Note: the PDK is modified. The flow below ran on IHP SG13G2 with a modified .lib file, in which the cells' delays, pin capacitances and power were randomly rescaled. The results are therefore not those of the original IHP SG13G2. The other PDK files (.lef, .gds, wire RC) are unchanged.

--- config.mk ---
export PLATFORM = ihp-sg13g2
export DESIGN_NAME = bus_xfer_ctrl
export DESIGN_NICKNAME = d
export VERILOG_FILES = /design/src/rtl/bus_xfer_ctrl.sv
export SDC_FILE = /design/constraint.sdc
export NUM_CORES = 1
export LEC_CHECK = 0
export BUFFER_PORTS_ARGS = -buffer_cell sg13g2_buf_2
export CAP_MARGIN = 30
export CORE_UTILIZATION = 53
export CTS_BUF_LIST = sg13g2_buf_8
export CTS_CLUSTER_DIAMETER = 60
export DETAILED_ROUTE_END_ITERATION = 8
export LIB_FILES = /design/modified/sg13g2_stdcell_typ_1p20V_25C.lib
export PLACE_DENSITY = 0.93
export SYNTH_ARGS = -nofsm -noshare
export SYNTH_HDL_FRONTEND = slang
export SYNTH_SLANG_ARGS = --single-unit
--- constraint.sdc ---
create_clock -name clk -period 1.35 [get_ports clk]
set_clock_uncertainty 0.15 [all_clocks]
set_input_delay 0 -clock clk [delete_from_list [all_inputs] [get_ports clk]]
set_output_delay 0 -clock clk [all_outputs]
set_load 0.05 [all_outputs]
--- src/rtl/bus_xfer_ctrl.sv ---
// bus_xfer_ctrl
//   Register-to-register (or immediate-to-register) transfer sequencer for a
//   shared 8-bit bus. A request is accepted only in IDLE. The transfer then
//   runs DRIVE -> LATCH -> DONE -> IDLE. The source is enabled for DRIVE and
//   LATCH. The destination write strobe is raised in LATCH only, so the source
//   is always driving whenever a register is loading.
//
// Ports
//   clk, rst_n       rising-edge clock, asynchronous active-low reset
//   req              transfer request (sampled in IDLE only)
//   src, dst         source / destination register index
//   imm_en, imm      use immediate value imm instead of register src
//   bus_in           bus value as observed by the controller
//   rd, wr           one-hot read / write strobes to the bus registers
//   bus_out, bus_oe  immediate drive value and its output enable
//   busy             transfer in progress
//   done             one-cycle pulse when a transfer completes
//   err              one-cycle pulse when a request is rejected (src == dst)
//   last_val         bus value captured by the last completed transfer
module bus_xfer_ctrl #(
    parameter int NREG = 8,
    parameter int AW   = 3
) (
    input  logic            clk,
    input  logic            rst_n,
    input  logic            req,
    input  logic [AW-1:0]   src,
    input  logic [AW-1:0]   dst,
    input  logic            imm_en,
    input  logic [7:0]      imm,
    input  logic [7:0]      bus_in,
    output logic [NREG-1:0] rd,
    output logic [NREG-1:0] wr,
    output logic [7:0]      bus_out,
    output logic            bus_oe,
    output logic            busy,
    output logic            done,
    output logic            err,
    output logic [7:0]      last_val
);

    localparam logic [1:0] S_IDLE  = 2'd0;
    localparam logic [1:0] S_DRIVE = 2'd1;
    localparam logic [1:0] S_LATCH = 2'd2;
    localparam logic [1:0] S_DONE  = 2'd3;

    logic [1:0]      state_q,    state_d;
    logic [AW-1:0]   src_q,      src_d;
    logic [AW-1:0]   dst_q,      dst_d;
    logic            imm_en_q,   imm_en_d;
    logic [7:0]      imm_q,      imm_d;
    logic [NREG-1:0] rd_q,       rd_d;
    logic [NREG-1:0] wr_q,       wr_d;
    logic [7:0]      bus_out_q,  bus_out_d;
    logic            bus_oe_q,   bus_oe_d;
    logic            busy_q,     busy_d;
    logic            done_q,     done_d;
    logic            err_q,      err_d;
    logic [7:0]      last_val_q, last_val_d;

    // Index to one-hot strobe vector.
    function automatic logic [NREG-1:0] onehot(input logic [AW-1:0] idx);
        logic [NREG-1:0] oh;
        oh = '0;
        for (int i = 0; i < NREG; i++) begin
            oh[i] = (idx == AW'(i));
        end
        return oh;
    endfunction

    // Next-state and next-output logic. Outputs are computed one state ahead
    // so that every output comes straight from a flop.
    always_comb begin
        state_d    = state_q;
        src_d      = src_q;
        dst_d      = dst_q;
        imm_en_d   = imm_en_q;
        imm_d      = imm_q;
        rd_d       = '0;
        wr_d       = '0;
        bus_out_d  = 8'h00;
        bus_oe_d   = 1'b0;
        busy_d     = 1'b0;
        done_d     = 1'b0;
        err_d      = 1'b0;
        last_val_d = last_val_q;

        case (state_q)
            S_IDLE: begin
                if (req) begin
                    if (!imm_en && (src == dst)) begin
                        // Self-copy is rejected; remain idle and flag it.
                        err_d = 1'b1;
                    end else begin
                        src_d    = src;
                        dst_d    = dst;
                        imm_en_d = imm_en;
                        imm_d    = imm;
                        state_d  = S_DRIVE;
                        busy_d   = 1'b1;
                        if (imm_en) begin
                            bus_oe_d  = 1'b1;
                            bus_out_d = imm;
                        end else begin
                            rd_d = onehot(src);
                        end
                    end
                end else begin
                    state_d = S_IDLE;
                end
            end
            S_DRIVE: begin
                // Keep the source on the bus and add the destination load.
                state_d = S_LATCH;
                busy_d  = 1'b1;
                wr_d    = onehot(dst_q);
                if (imm_en_q) begin
                    bus_oe_d  = 1'b1;
                    bus_out_d = imm_q;
                end else begin
                    rd_d = onehot(src_q);
                end
            end
            S_LATCH: begin
                // Bus is stable here: source and destination both enabled.
                state_d    = S_DONE;
                busy_d     = 1'b1;
                done_d     = 1'b1;
                last_val_d = bus_in;
            end
            S_DONE: begin
                state_d = S_IDLE;
            end
            default: begin
                state_d = S_IDLE;
            end
        endcase
    end

    // State and output registers.
    always_ff @(posedge clk or negedge rst_n) begin
        if (!rst_n) begin
            state_q    <= S_IDLE;
            src_q      <= '0;
            dst_q      <= '0;
            imm_en_q   <= 1'b0;
            imm_q      <= 8'h00;
            rd_q       <= '0;
            wr_q       <= '0;
            bus_out_q  <= 8'h00;
            bus_oe_q   <= 1'b0;
            busy_q     <= 1'b0;
            done_q     <= 1'b0;
            err_q      <= 1'b0;
            last_val_q <= 8'h00;
        end else begin
            state_q    <= state_d;
            src_q      <= src_d;
            dst_q      <= dst_d;
            imm_en_q   <= imm_en_d;
            imm_q      <= imm_d;
            rd_q       <= rd_d;
            wr_q       <= wr_d;
            bus_out_q  <= bus_out_d;
            bus_oe_q   <= bus_oe_d;
            busy_q     <= busy_d;
            done_q     <= done_d;
            err_q      <= err_d;
            last_val_q <= last_val_d;
        end
    end

    assign rd       = rd_q;
    assign wr       = wr_q;
    assign bus_out  = bus_out_q;
    assign bus_oe   = bus_oe_q;
    assign busy     = busy_q;
    assign done     = done_q;
    assign err      = err_q;
    assign last_val = last_val_q;

endmodule
--- ihp-sg13g2_excerpts/config.mk ---
# Excerpt of ihp-sg13g2/config.mk
# A value set with ?= is a default, which the design's own settings replace.
export DONT_USE_CELLS += \
sg13g2_lgcp_1 \
sg13g2_sighold \
sg13g2_slgcp_1 \
sg13g2_dfrbp_2
export IO_PLACER_V ?= Metal2
export IO_PLACER_H ?= Metal3
export MIN_ROUTING_LAYER    ?= Metal2
export MAX_ROUTING_LAYER    ?= Metal5
--- ihp-sg13g2_excerpts/tech.lef ---
# Excerpt of ihp-sg13g2/lef/sg13g2_tech.lef
LAYER Metal2
  TYPE ROUTING ;
  DIRECTION VERTICAL ;
  PITCH 0.48 ;
  WIDTH 0.20 ;
END Metal2
LAYER Metal3
  TYPE ROUTING ;
  DIRECTION HORIZONTAL ;
  PITCH 0.42 ;
  WIDTH 0.20 ;
END Metal3
LAYER Metal4
  TYPE ROUTING ;
  DIRECTION VERTICAL ;
  PITCH 0.48 ;
  WIDTH 0.20 ;
END Metal4
LAYER Metal5
  TYPE ROUTING ;
  DIRECTION HORIZONTAL ;
  PITCH 0.42 ;
  WIDTH 0.20 ;
END Metal5
# Excerpt of ihp-sg13g2/lef/sg13g2_stdcell.lef
SITE CoreSite
  CLASS CORE ;
  SIZE 0.48 BY 3.78 ;
END CoreSite
--- ihp-sg13g2_excerpts/setRC.tcl ---
# Excerpt of ihp-sg13g2/setRC.tcl
# kohm/um and pF/um, for estimates until the routed wires are extracted.
set_layer_rc -layer Metal2 -resistance 2.53519E-03 -capacitance 1.69121E-04
set_layer_rc -layer Metal3 -resistance 1.54329E-03 -capacitance 1.82832E-04
set_layer_rc -layer Metal4 -resistance 6.31424E-04 -capacitance 1.66454E-04
set_layer_rc -layer Metal5 -resistance 6.84051E-04 -capacitance 8.57431E-05
set_wire_rc -signal -resistance 2.07259E-03 -capacitance 1.73072E-04
set_wire_rc -clock -resistance 2.48603E-03 -capacitance 1.44812E-04
--- ihp-sg13g2_excerpts/modified/cells.lib ---
/* modified .lib (not the original values) */
/* Excerpt of the modified library that the flow read. Cells: for some kinds of gate, the type with
   the most total area after synthesis of the first run. Some cells of the worst setup path after
   synthesis of the first run are included. Some of that path's arcs have their delay table, with
   only the index points near the path's slews and loads. Where several tables fit an arc's edges,
   the slowest sets its delay; tables that set no delay on this path are left out. Further tables
   are examples, with their first few index points only. Everything else is left out. */
/* /design/modified/sg13g2_stdcell_typ_1p20V_25C.lib (modified) */
library (sg13g2_stdcell_typ_1p20V_25C) {
  delay_model : table_lookup;
  capacitive_load_unit (1,pf);
  leakage_power_unit : "1pW";
  time_unit : "1ns";
  voltage_unit : "1V";
  nom_voltage : 1.2;
  power_lut_template (POWER_7x7ds1) {
    variable_1 : input_transition_time;
    variable_2 : total_output_net_capacitance;
  }
  lu_table_template (TIMING_DELAY_7x7ds1) {
    variable_1 : input_net_transition;
    variable_2 : total_output_net_capacitance;
  }
  power_lut_template (passive_POWER_7x1ds1) {
    variable_1 : input_transition_time;
  }
  cell (sg13g2_a21o_1) {
    area : 12.7008;
    cell_leakage_power : 156.713;
    pin (X) {
      direction : "output";
      function : "((A1*A2)+B1)";
      timing () {
        related_pin : "A1";
        timing_sense : positive_unate;
        timing_type : combinational;
        cell_rise (TIMING_DELAY_7x7ds1) {
          index_1 ("0.0186, 0.0966");
          index_2 ("0.001, 0.0234, 0.039");
          values ( \
            "0.0848071, 0.159033, 0.205247", \
            "0.122475, 0.196832, 0.243024" \
          );
        }
      }
      internal_power () {
        related_pin : "B1";
        rise_power (POWER_7x7ds1) {
          index_1 ("0.0186, 0.0966, 0.174");
          index_2 ("0.001, 0.0234");
          values ( \
            "0.00644826, 0.00687761", \
            "0.00608093, 0.00644531", \
            "0.00608824, 0.0063309" \
          );
        }
      }
    }
    pin (A1) {
      direction : "input";
      capacitance : 0.00301651;
    }
    pin (A2) {
      direction : "input";
      capacitance : 0.00311615;
    }
    pin (B1) {
      direction : "input";
      capacitance : 0.00292111;
    }
  }
  cell (sg13g2_and2_1) {
    area : 9.072;
    cell_leakage_power : 188.526;
    pin (X) {
      direction : "output";
      function : "(A*B)";
      timing () {
        related_pin : "A";
        timing_sense : positive_unate;
        timing_type : combinational;
        cell_rise (TIMING_DELAY_7x7ds1) {
          index_1 ("0.0186, 0.0966, 0.174");
          index_2 ("0.001, 0.0234, 0.039");
          values ( \
            "0.0510491, 0.104013, 0.137664", \
            "0.0758351, 0.129549, 0.163141", \
            "0.0921005, 0.14645, 0.180217" \
          );
        }
      }
    }
    pin (A) {
      direction : "input";
      capacitance : 0.00312735;
    }
    pin (B) {
      direction : "input";
      capacitance : 0.00311943;
    }
  }
  cell (sg13g2_buf_8) {
    area : 23.5872;
    cell_leakage_power : 1059.82;
    pin (X) {
      direction : "output";
      function : "A";
      timing () {
        related_pin : "A";
        timing_sense : positive_unate;
        timing_type : combinational;
        cell_rise (TIMING_DELAY_7x7ds1) {
          index_1 ("0.0186, 0.0966");
          index_2 ("0.001, 0.1872");
          values ( \
            "0.0541943, 0.12485", \
            "0.0908681, 0.162664" \
          );
        }
      }
    }
    pin (A) {
      direction : "input";
      capacitance : 0.00822315;
    }
  }
  cell (sg13g2_dfrbpq_1) {
    area : 48.9888;
    cell_leakage_power : 495.201;
    pin (Q) {
      direction : "output";
      function : "IQ";
      timing () {
        related_pin : "CLK";
        timing_sense : non_unate;
        timing_type : rising_edge;
        cell_fall (TIMING_DELAY_7x7ds1) {
          index_1 ("0.0186, 0.0966, 0.174");
          index_2 ("0.001, 0.0234");
          values ( \
            "0.149656, 0.202844", \
            "0.186137, 0.239447", \
            "0.210662, 0.263944" \
          );
        }
      }
    }
    pin (CLK) {
      direction : "input";
      capacitance : 0.00304665;
      internal_power () {
        rise_power (passive_POWER_7x1ds1) {
          index_1 ("0.0186, 0.0966, 0.174");
          values ( \
            "0.00916884, 0.00884821, 0.00887013" \
          );
        }
      }
    }
    pin (D) {
      direction : "input";
      capacitance : 0.00156158;
    }
    pin (RESET_B) {
      direction : "input";
      capacitance : 0.00559533;
    }
    ff (IQ,IQN) {
      clear : "RESET_B'";
      clocked_on : "CLK";
      next_state : "D";
    }
  }
  cell (sg13g2_inv_1) {
    area : 5.4432;
    cell_leakage_power : 80.6441;
    pin (Y) {
      direction : "output";
      function : "!(A)";
      timing () {
        related_pin : "A";
        timing_sense : negative_unate;
        timing_type : combinational;
        cell_rise (TIMING_DELAY_7x7ds1) {
          index_1 ("0.0186, 0.0966");
          index_2 ("0.001, 0.0234, 0.039");
          values ( \
            "0.0131614, 0.054334, 0.0820077", \
            "0.0254934, 0.0815226, 0.110299" \
          );
        }
      }
    }
    pin (A) {
      direction : "input";
      capacitance : 0.00252336;
    }
  }
  cell (sg13g2_mux2_1) {
    area : 18.144;
    cell_leakage_power : 354.728;
    pin (X) {
      direction : "output";
      function : "(!S*A0)+(S*A1)";
      timing () {
        related_pin : "S";
        timing_sense : negative_unate;
        timing_type : combinational;
        when : "(A0 * !A1)";
        cell_fall (TIMING_DELAY_7x7ds1) {
          index_1 ("0.0186, 0.0966, 0.174");
          index_2 ("0.001, 0.0234, 0.039");
          values ( \
            "0.127518, 0.188309, 0.221546", \
            "0.158233, 0.218957, 0.252306", \
            "0.177805, 0.238421, 0.271907" \
          );
        }
      }
      internal_power () {
        related_pin : "S";
        rise_power (POWER_7x7ds1) {
          index_1 ("0.0186, 0.0966");
          index_2 ("0.001, 0.0234");
          values ( \
            "0.00880447, 0.00917365", \
            "0.00871587, 0.00906633" \
          );
        }
      }
    }
    pin (A0) {
      direction : "input";
      capacitance : 0.00266933;
    }
    pin (A1) {
      direction : "input";
      capacitance : 0.00276923;
    }
    pin (S) {
      direction : "input";
      capacitance : 0.0048483;
    }
  }
  cell (sg13g2_nand2b_1) {
    area : 9.072;
    cell_leakage_power : 138.907;
    pin (Y) {
      direction : "output";
      function : "!(!A_N*B)";
    }
    pin (A_N) {
      direction : "input";
      capacitance : 0.00253366;
    }
    pin (B) {
      direction : "input";
      capacitance : 0.00341867;
    }
  }
  cell (sg13g2_nand2b_2) {
    area : 14.5152;
    pin (Y) {
      direction : "output";
      function : "!(!A_N*B)";
      timing () {
        related_pin : "A_N";
        timing_sense : positive_unate;
        timing_type : combinational;
        cell_fall (TIMING_DELAY_7x7ds1) {
          index_1 ("0.0186, 0.0966");
          index_2 ("0.001, 0.0468");
          values ( \
            "0.0943192, 0.210821", \
            "0.137073, 0.253827" \
          );
        }
      }
    }
    pin (A_N) {
      direction : "input";
      capacitance : 0.00248564;
    }
    pin (B) {
      direction : "input";
      capacitance : 0.0063457;
    }
  }
  cell (sg13g2_nor2_1) {
    area : 7.2576;
    cell_leakage_power : 93.7036;
    pin (Y) {
      direction : "output";
      function : "!(A+B)";
    }
    pin (A) {
      direction : "input";
      capacitance : 0.00258458;
    }
    pin (B) {
      direction : "input";
      capacitance : 0.0024812;
    }
  }
  cell (sg13g2_nor2_2) {
    area : 10.8864;
    pin (Y) {
      direction : "output";
      function : "!(A+B)";
      timing () {
        related_pin : "A";
        timing_sense : negative_unate;
        timing_type : combinational;
        cell_rise (TIMING_DELAY_7x7ds1) {
          index_1 ("0.0186, 0.0966");
          index_2 ("0.0234, 0.039, 0.0648");
          values ( \
            "0.0669079, 0.0954828, 0.142532", \
            "0.0862457, 0.115322, 0.162638" \
          );
        }
      }
    }
    pin (A) {
      direction : "input";
      capacitance : 0.00493282;
    }
    pin (B) {
      direction : "input";
      capacitance : 0.00476367;
    }
  }
  cell (sg13g2_o21ai_1) {
    area : 9.072;
    cell_leakage_power : 243.149;
    pin (Y) {
      direction : "output";
      function : "!((A1+A2)*B1)";
      timing () {
        related_pin : "A1";
        timing_sense : negative_unate;
        timing_type : combinational;
        cell_rise (TIMING_DELAY_7x7ds1) {
          index_1 ("0.0186, 0.0966");
          index_2 ("0.001, 0.0234");
          values ( \
            "0.0741941, 0.248226", \
            "0.105837, 0.284196" \
          );
        }
      }
    }
    pin (A1) {
      direction : "input";
      capacitance : 0.00340527;
    }
    pin (A2) {
      direction : "input";
      capacitance : 0.00337401;
    }
    pin (B1) {
      direction : "input";
      capacitance : 0.00324173;
    }
  }
  cell (sg13g2_or2_1) {
    area : 9.072;
    cell_leakage_power : 204.513;
    pin (X) {
      direction : "output";
      function : "(A+B)";
      timing () {
        related_pin : "B";
        timing_sense : positive_unate;
        timing_type : combinational;
        cell_fall (TIMING_DELAY_7x7ds1) {
          index_1 ("0.0186, 0.0966");
          index_2 ("0.001, 0.0234");
          values ( \
            "0.0825756, 0.144763", \
            "0.113258, 0.176276" \
          );
        }
      }
    }
    pin (A) {
      direction : "input";
      capacitance : 0.00227125;
    }
    pin (B) {
      direction : "input";
      capacitance : 0.00211335;
    }
  }
  cell (sg13g2_xor2_1) {
    area : 14.5152;
    cell_leakage_power : 229.173;
    pin (X) {
      direction : "output";
      function : "(A^B)";
      timing () {
        related_pin : "A";
        timing_sense : non_unate;
        timing_type : combinational;
        cell_rise (TIMING_DELAY_7x7ds1) {
          index_1 ("0.0186, 0.0966, 0.174");
          index_2 ("0.001, 0.0234");
          values ( \
            "0.0475682, 0.15444", \
            "0.0707451, 0.181251", \
            "0.0849285, 0.20382" \
          );
        }
      }
    }
    pin (A) {
      direction : "input";
      capacitance : 0.00700923;
    }
    pin (B) {
      direction : "input";
      capacitance : 0.00626544;
    }
  }
}
(results with the modified .lib)
# [The excerpt's cells in the synthesized netlist of the first run]
[synth_cells_by_type] cell_type="dfrbpq_1" n=53 total_area_um2=2596.4
[synth_cells_by_type] cell_type="mux2_1" n=22 total_area_um2=399.2
[synth_cells_by_type] cell_type="a21o_1" n=9 total_area_um2=114.3
[synth_cells_by_type] cell_type="and2_1" n=9 total_area_um2=81.6
[synth_cells_by_type] cell_type="o21ai_1" n=8 total_area_um2=72.6
[synth_cells_by_type] cell_type="or2_1" n=7 total_area_um2=63.5
[synth_cells_by_type] cell_type="nor2_1" n=8 total_area_um2=58.1
[synth_cells_by_type] cell_type="nand2b_1" n=6 total_area_um2=54.4
[synth_cells_by_type] cell_type="xor2_1" n=3 total_area_um2=43.5
[synth_cells_by_type] cell_type="buf_8" n=1 total_area_um2=23.6
[synth_cells_by_type] cell_type="nor2_2" n=2 total_area_um2=21.8
[synth_cells_by_type] cell_type="nand2b_2" n=1 total_area_um2=14.5
[synth_cells_by_type] cell_type="inv_1" n=2 total_area_um2=10.9
[synth_cells_by_type] cell_type="types not in the excerpt (11)" n=29 total_area_um2=288.5
[synth_cells_by_type] cell_type="all cells" n=160 total_area_um2=3842.9

# [Worst setup path after synthesis of the first run, arc by arc]
# No wires, ideal clock.
[synth_launch] path_kind="flip-flop to flip-flop" launch_clock_arrival_ns=0.0000
[synth_path_arcs] cell_type="dfrbpq_1" arc="CLK->Q" edge_in_out="rise->fall" input_transition_ns=0.0000 load_cap_pF=0.0101 cell_delay_ns=0.1624 out_arrival_ns=0.1624
[synth_path_arcs] cell_type="nand2b_2" arc="A_N->Y" edge_in_out="fall->fall" input_transition_ns=0.0392 load_cap_pF=0.0098 cell_delay_ns=0.1280 out_arrival_ns=0.2905
[synth_path_arcs] cell_type="or2_1" arc="B->X" edge_in_out="fall->fall" input_transition_ns=0.0505 load_cap_pF=0.0153 cell_delay_ns=0.1352 out_arrival_ns=0.4256
[synth_path_arcs] cell_type="nor2_2" arc="A->Y" edge_in_out="fall->rise" input_transition_ns=0.0613 load_cap_pF=0.0328 cell_delay_ns=0.0949 out_arrival_ns=0.5206
[synth_path_arcs] cell_type="buf_8" arc="A->X" edge_in_out="rise->rise" input_transition_ns=0.0959 load_cap_pF=0.0462 cell_delay_ns=0.1080 out_arrival_ns=0.6285
[synth_path_arcs] cell_type="mux2_1" arc="S->X" edge_in_out="rise->fall" input_transition_ns=0.0381 load_cap_pF=0.0016 cell_delay_ns=0.1368 out_arrival_ns=0.7653
[synth_path_end] t_arrival_ns=0.7653 required_ns=1.0823 slack_ns=0.3170

(results with the modified .lib)
==> results of run 1 <==
[power by group through the flow]
stage	logic, mW	registers, mW	clock network, mW
finish	1.60	2.60	0.966
global route	1.68	2.65	1.04
CTS	1.58	2.59	0.983
detailed placement	1.53	2.60	0
global placement	1.49	2.60	0
floorplan	0.617	3.04	0
[timing repair]
item,4_1_cts,5_1_grt
setup buffers,0,1
resized for setup,0,1
hold buffers,27,0
hold endpoints to repair,46,0
setup endpoints to repair,0,3
[sequential cells by signal, summed over array words and instances, names as in the netlist]
register and count:
rd 8, busy 1, bus_oe 1, err 1, done 1, imm_en_q 1
last_val 8, bus_out 8, dst_q 3, state_q 2, src_q 3, imm_q 8
wr 8
[final cells by class]
type,count,area (um^2)
Multi-Input combinational cell,101,1200
Clock buffer,9,212
Timing Repair Buffer,103,1110
Clock inverter,3,16.3
Sequential cell,53,2600
Inverter,2,10.9
Fill cell,276,1880
[worst max-delay path, stage by stage]
cell and delay (ps):
dlygate4sd3_1 350, buf_2 120, xor2_1 100, nor4_2 160, nor2b_1 100, dlygate4sd3_1 360
[synthesized netlist by cell type]
cell type  count  area share, %
nor2_2         2           0.57
mux2_1        22             10
nor3_1         4           0.94
nand2b_1       6            1.4
buf_1          3           0.57
nand3_1        4           0.94
xor2_1         3            1.1
inv_1          2           0.28
and2_1         9            2.1
dfrbpq_1      53             68
o21ai_1        8            1.9
nand2b_2       1           0.38
buf_8          1           0.61
nor2_1         8            1.5
or4_1          1           0.38
nand4_1        2           0.57
nor4_2         1           0.57
or2_1          7            1.7
or3_1          1           0.33
nor2b_1        4           0.94
nand2_1        4           0.76
nand3b_1       2           0.66
nor4_1         3           0.85
a21o_1         9            3.0
[cell families after synthesis]
group,share of synthesized area [%]
and+or+nand+nor,14.6
muxes,10.4
DFF,67.6
buffers and inverters,1.46
xor gates and xnor gates,1.13
AOI/OAI and AO/OA,4.86
[final timing paths]
path | cells past startpoint | from | end | slack (ps)
hold / removal | 1 | dst_q[1] | wr[5] | 140
setup reg to reg | 5 | state_q[0] | rd[6] | 90
setup / recovery | 6 | src[1] | err | 60
max in group asynchronous | 4 | rst_n | state_q[0] | 340
min in group asynchronous | 2 | rst_n | bus_out[0] | 270
hold reg to reg | 1 | dst_q[1] | wr[5] | 140
[routing by layer]
metal   vias up  GRT usage [%]  part of all wire [%]  routed length, um
Metal2      738           20.9                    58               4350
Metal4        0              0                   1.7                128
Metal1      814              -                     -                  -
Metal5        -              0                     0                  0
Metal3       28           10.6                    40               3000
[metrics by stage]
stage                     cell area [um^2]  hold slack (ps)  util, %  std cells  power (mW)
final                                 5140              136     73.2        271        5.17
after global routing                  5140              154     73.2        271        5.37
after CTS                             5130              120     73.0        270        5.16
after detailed placement              4460             30.0     63.4        231        4.13
after global placement                4460             29.7     63.4        231        4.09
after floorplan                       3840            -55.9        -        160        3.66
==> flow_summary.yaml, run 1 <==
run_status:
  status: "completed"
floorplanning:
  core-area_um2: 7030
  fp.dieW_um: 120
  rows: 22
  initial_core_util_pct: 54.7
  num_io_pins: 62
  die_h_um: 120
  die_area_um2: 14400
  nWellTaps: 0
global_routing:
  grt_max_degree: 9
  grt_antenna_before_repair: 0
  grt_use_total_pct: 7.56
  grt_first_pass_wirelength_mm: 11.6
  grt_overflow: 0
  grt_pass1_vias: 1669
setup_path:
  crit_path_start_kind: "primary input"
  worstPathRequired_ps: 1250
  cp.arrival_ps: 1190
  crit_path_max_fanout: 6
  worst_setup_path_end_kind: "register"
  critical_path_class: "primary input to register"
yosys:
  ys_types: 24
  syn_nets: 186
  syn-cell-area_um2: 3840
  ys_seq_area_share_pct: 67.6
  synth_warnings: 1
  syn_inst: 160
  yosys_register_bits: 53
  avgSynthCellArea_um2: 24.0
pwr:
  p_switching_mw: 1.50
  pwr-share-seq_pct: 50.3
  powerDensity_nw_per_um2: 1000
  ir_drop_mv: 5.99
  p_comb_share_pct: 31.0
  p_int_mw: 3.67
  netSwitchingFraction_pct: 28.9
  leakagePower_nw: 268
  p_clk_share_pct: 18.7
routing:
  antenna_left: 0
  drt_wl_total_mm: 7.47
  route.detailed.drc: 0
  vias: 1580
  viasPerCell: 5.83
  wl_per_cell_um: 27.6
  dr.first_iter.drc_count: 118
  drtPass1Iterations: 4
sta:
  setup_ws_ps: 63.2
  drv_slew: 0
  rsz0062_at_grt: "false"
  drv_fanout: 0
  clock.fmax_mhz: 777
  setup_viol: 0
  hold_viol_final: 0
  final.min_clock_period_ps: 1290
  slew_headroom_pct: 91.2
  setup_tns_ps: 0
  fin_crit_sh_pct: 95.3
  tightest_slew_ps: 220
final_layout:
  syn_to_final_growth_pct: 33.9
  diodes: 0
  final_common_cell: "buf_2"
  nets: 296
  drive_gt1_share_pct: 28.4
  layout_common_cells: "buf_2, dfrbpq_1, dlygate4sd3_1"
placed_design:
  hpwl_mm: 5.14
  io_buffers: 61
  gp_congestion: 0.535
  post-place-ws_ps: 142
clock_tree:
  clk_pin_slew_worst_paths_ps: 30
  clk_path_buf_depth: 2
  cts_buffers: 9
  h-tree-depth: 3
  cts.sinks: 53
  cts_tree: "built"
  cts-root-buf: "buf_8"
  insertion_delay_ps: 170
job:
  maxCapViolCount: 0
worst_hold_path:
  hold_class: "register to register"
No activity file was read; power rests on OpenSTA's default activity.
==> run 2: changes to the inputs <==
--- a/config.mk
+++ b/config.mk
@@ -13,6 +13,7 @@
 export DETAILED_ROUTE_END_ITERATION = 8
 export LIB_FILES = /design/modified/sg13g2_stdcell_typ_1p20V_25C.lib
 export PLACE_DENSITY = 0.93
+export RECOVER_POWER = 25
 export SYNTH_ARGS = -nofsm -noshare
 export SYNTH_HDL_FRONTEND = slang
 export SYNTH_SLANG_ARGS = --single-unit
(results with the modified .lib)
==> flow_summary.yaml, run 2 (same netlist as run 1, synthesis figures left out) <==
run_status:
  status: "completed"
routing:
  wl_per_cell_um: 27.4
  route.detailed.drc: 0
  drtPass1Iterations: 4
  drt_wl_total_mm: 7.43
  vias: 1570
  antenna_left: 0
  viasPerCell: 5.79
  dr.first_iter.drc_count: 121
job:
  maxCapViolCount: 0
setup_path:
  reg2reg_to: "rd[6]"
  worstPathRequired_ps: 1250
  critical_path_class: "primary input to register"
  crit_path_start_kind: "primary input"
  r2r-start: "state_q[0]"
  crit_path_max_fanout: 6
  cp.arrival_ps: 1180
  worst-r2r-cell-count: 5
  worst_setup_path_end_kind: "register"
  r2r_slack_ps: 100
floorplanning:
  die_h_um: 120
  num_io_pins: 62
  core-area_um2: 7030
  rows: 22
  die_area_um2: 14400
  nWellTaps: 0
  fp.dieW_um: 120
  initial_core_util_pct: 54.7
sta:
  rsz0062_at_grt: "false"
  fin_crit_sh_pct: 95.2
  final.min_clock_period_ps: 1290
  setup_tns_ps: 0
  setup_viol: 0
  drv_slew: 0
  hold_viol_final: 0
  slew_headroom_pct: 90.6
  clock.fmax_mhz: 778
  hold_slack_ps: 134
  drv_fanout: 0
  tightest_slew_ps: 235
global_routing:
  grt_antenna_before_repair: 0
  grt_max_degree: 9
  grt_overflow: 0
  grt_first_pass_wirelength_mm: 11.6
  grt_use_total_pct: 7.56
  grt_pass1_vias: 1669
worst_hold_path:
  hold_class: "register to register"
  hold_end: "done"
  hold_start: "state_q[0]"
  min_path_cells: 1
clock_tree:
  cts-root-buf: "buf_8"
  cts.sinks: 53
  cts_buffers: 9
  insertion_delay_ps: 160
  h-tree-depth: 3
  cts_tree: "built"
  clk_path_buf_depth: 2
  clk_pin_slew_worst_paths_ps: 30
final_layout:
  layout_common_cells: "dfrbpq_1, buf_1, buf_2"
  utilization_pct: 72.4
  final_cell_count_no_fill: 271
  drive_gt1_share_pct: 17.3
  final_cell_area_um2: 5090
  final_common_cell: "dfrbpq_1"
  syn_to_final_growth_pct: 32.4
  diodes: 0
  nets: 296
placed_design:
  placed_cell_area_um2: 4460
  dpl.cell_count: 231
  gp_congestion: 0.535
  io_buffers: 61
  hpwl_mm: 5.14
pwr:
  p_switching_mw: 1.49
  p_clk_share_pct: 18.9
  leakagePower_nw: 267
  p_comb_share_pct: 30.2
  powerDensity_nw_per_um2: 1000
  netSwitchingFraction_pct: 29.2
  p_int_mw: 3.62
  ir_drop_mv: 6.13
  pwr-share-seq_pct: 50.9
-- run 2: layer usage --
metal   wire (um)  GRT usage, %  up-vias
Metal2       4330          20.9      722
Metal1          -             -      817
Metal5          0             0        -
Metal3       2960          10.6       31
Metal4        141             0        0
-- run 2: per-stage QoR --
step | total power [mW] | worst slack, ps
after floorplan | 3.66 | 317
after global placement | 4.09 | 206
after detailed placement | 4.13 | 142
after CTS | 5.16 | 47.8
after global routing | 5.31 | 4.36
final | 5.11 | 64.8
-- run 2: power by group through the flow --
stage	Clock, mW	Sequential (mW)	Combinational (mW)
finish	0.964	2.60	1.54
global route	1.04	2.64	1.63
floorplan	0	3.04	0.617
global placement	0	2.60	1.49
detailed placement	0	2.60	1.53
CTS	0.983	2.59	1.58
-- run 2: repair_timing --
item,4_1_cts,5_1_grt
setup endpoints to repair,0,3
gates resized for setup,0,1
endpoints found under the hold margin,46,0
hold buffers,27,0
setup buffers,0,1
-- run 2: worst max-delay path, stage by stage --
cell and delay (ps):
dlygate4sd3_1 360, buf_2 120, xor2_1 100, nor4_2 160, nor2b_1 100, dlygate4sd3_1 360
-- run 2: area by class of cell --
| cell class | instances | area (um^2) |
|---|---|---|
| inverter | 2 | 10.9 |
| fill | 290 | 1940 |
| clock buffer | 9 | 212 |
| clock inverter | 3 | 16.3 |
| multi-input combinational | 101 | 1200 |
| timing repair buffer | 103 | 1050 |
| sequential | 53 | 2600 |
-- run 2: how the worst max path moves through the flow --
stage | start | to | slack (ps) | cells past startpoint
floorplan | state_q[0] | src_q[0] | 320 | 5
global placement | state_q[0] | imm_q[1] | 210 | 5
detailed placement | state_q[0] | imm_q[2] | 140 | 5
CTS | imm_en | rd[6] | 50 | 7
global route | src[1] | err | 4 | 6
finish | src[1] | err | 60 | 6
==> run 3: changes to the inputs <==
--- a/config.mk
+++ b/config.mk
@@ -7,12 +7,12 @@
 export LEC_CHECK = 0
 export BUFFER_PORTS_ARGS = -buffer_cell sg13g2_buf_2
 export CAP_MARGIN = 30
-export CORE_UTILIZATION = 53
+export CORE_UTILIZATION = 35
 export CTS_BUF_LIST = sg13g2_buf_8
 export CTS_CLUSTER_DIAMETER = 60
 export DETAILED_ROUTE_END_ITERATION = 8
 export LIB_FILES = /design/modified/sg13g2_stdcell_typ_1p20V_25C.lib
-export PLACE_DENSITY = 0.93
+export PLACE_DENSITY = 0.69
 export RECOVER_POWER = 25
 export SYNTH_ARGS = -nofsm -noshare
 export SYNTH_HDL_FRONTEND = slang
(results with the modified .lib)
==> flow_summary.yaml, run 3 (same netlist as run 1, synthesis figures left out) <==
sta:
  final.min_clock_period_ps: 1230
  tightest_slew_ps: 237
  slew_headroom_pct: 90.5
  fin_crit_sh_pct: 90.9
  hold_slack_ps: 137
  rsz0062_at_grt: "false"
  clock.fmax_mhz: 815
  drv_slew: 0
  setup_ws_ps: 122
  hold_viol_final: 0
  drv_fanout: 0
  setup_tns_ps: 0
  setup_viol: 0
final_layout:
  final_common_cell: "dfrbpq_1"
  diodes: 0
  nets: 297
  final_cell_area_um2: 5070
  layout_common_cells: "dfrbpq_1, buf_1, buf_2"
  utilization_pct: 47.7
  drive_gt1_share_pct: 15.4
  multiInputGateArea_um2: 1190
  syn_to_final_growth_pct: 31.9
  area.sequential_um2: 2600
  fillers: 609
placed_design:
  io_buffers: 61
  hpwl_mm: 5.12
  gp_congestion: 0.493
  post-place-ws_ps: 142
  placed_cell_area_um2: 4460
global_routing:
  grt_overflow: 0
  grt_use_total_pct: 5.03
  grt_antenna_before_repair: 0
  grt_max_degree: 9
  grt_first_pass_wirelength_mm: 10.6
  grt_pass1_vias: 1608
clock_tree:
  cts.sinks: 53
  h-tree-depth: 3
  cts_resized: 0
  cts_buffers: 9
  clk_path_buf_depth: 2
  cts-root-buf: "buf_8"
  insertion_delay_ps: 170
  clk_pin_slew_worst_paths_ps: 30
  cts_tree: "built"
pwr:
  powerDensity_nw_per_um2: 995
  leakagePower_nw: 690
  ir_drop_mv: 8.41
setup_path:
  crit_path_frequent_cell: "dlygate4sd3_1"
  slowest_stage: "dlygate4sd3_1"
  crit_chain: "dlygate4sd3_1 -> buf_2 -> xor2_1 -> nor4_2 -> dlygate4sd3_1 -> nor2b_1"
  cp.arrival_ps: 1130
  critical_path_class: "primary input to register"
  cp_slowest_stage_delay_ps: 390
  cp.buffers_inverters: 3
  crit_path_start_kind: "primary input"
  path_delay_family: "buffers and inverters"
  r2r-start: "state_q[0]"
  crit_path_max_fanout: 6
  cp-startpoint: "src[1]"
  worst_setup_path_end_kind: "register"
  worstPathRequired_ps: 1250
floorplanning:
  fp.dieW_um: 140
  rows: 27
  core-area_um2: 10600
  die_area_um2: 19500
  die_h_um: 140
  initial_core_util_pct: 36.1
  nWellTaps: 0
  num_io_pins: 62
routing:
  drtPass1Iterations: 4
  wl_per_cell_um: 24.5
  viasPerCell: 5.39
  antenna_left: 0
  vias: 1467
  route.detailed.drc: 0
  drt_wl_total_mm: 6.67
  dr.first_iter.drc_count: 77
worst_hold_path:
  hold_start: "dst_q[1]"
  hold_class: "register to register"
run_status:
  status: "completed"
job:
  maxCapViolCount: 0
-- run 3: changes by cell type in the layout (fill, tap and decap cells not counted) --
cell | before | now
buf_1 | 43 | 49
buf_2 | 33 | 29
dlygate4sd3_1 | 27 | 26
nor4_1 | 2 | 3
nor4_2 | 2 | 1
-- run 3: path summary, 6_finish.rpt --
check,cells after the start,to,slack (ps)
min,1,wr[4],140
max in group asynchronous,4,last_val[4],270
max reg2reg,5,imm_q[5],130
min in group asynchronous,2,wr[0],320
min reg2reg,1,wr[4],140
max,6,err,120
-- run 3: timing repair --
action	4_1_cts	5_1_grt
setup endpoints to repair	0	1
hold buffers	26	0
setup buffers	0	3
endpoints found under the hold margin	42	0
-- run 3: through the flow --
stage / std cells / power, mW
floorplan: 160 / 3.66
global placement: 231 / 4.10
detailed placement: 231 / 4.13
CTS: 269 / 5.17
global route: 272 / 5.31
finish: 272 / 5.04
-- run 3: metal layers --
metal   up-vias  wire length [um]  GRT usage (%)
Metal1      820                 -              -
Metal2      624              3790           13.3
Metal3       23              2760           7.54
Metal4        0               113              0
Metal5        -                 0              0
-- run 3: power by group --
group          total (mW)  switching, mW  internal, mW
logic                1.49          0.878         0.607
registers            2.59          0.190          2.40
clock network       0.971          0.370         0.600
-- run 3: layout make-up --
class                      count  share of cell area (%)
clock inverter                 3                   0.322
clock buffer                   9                    4.19
sequential                    53                    51.2
multi-input combinational    101                    23.5
timing repair buffer         104                    20.6
inverter                       2                   0.215
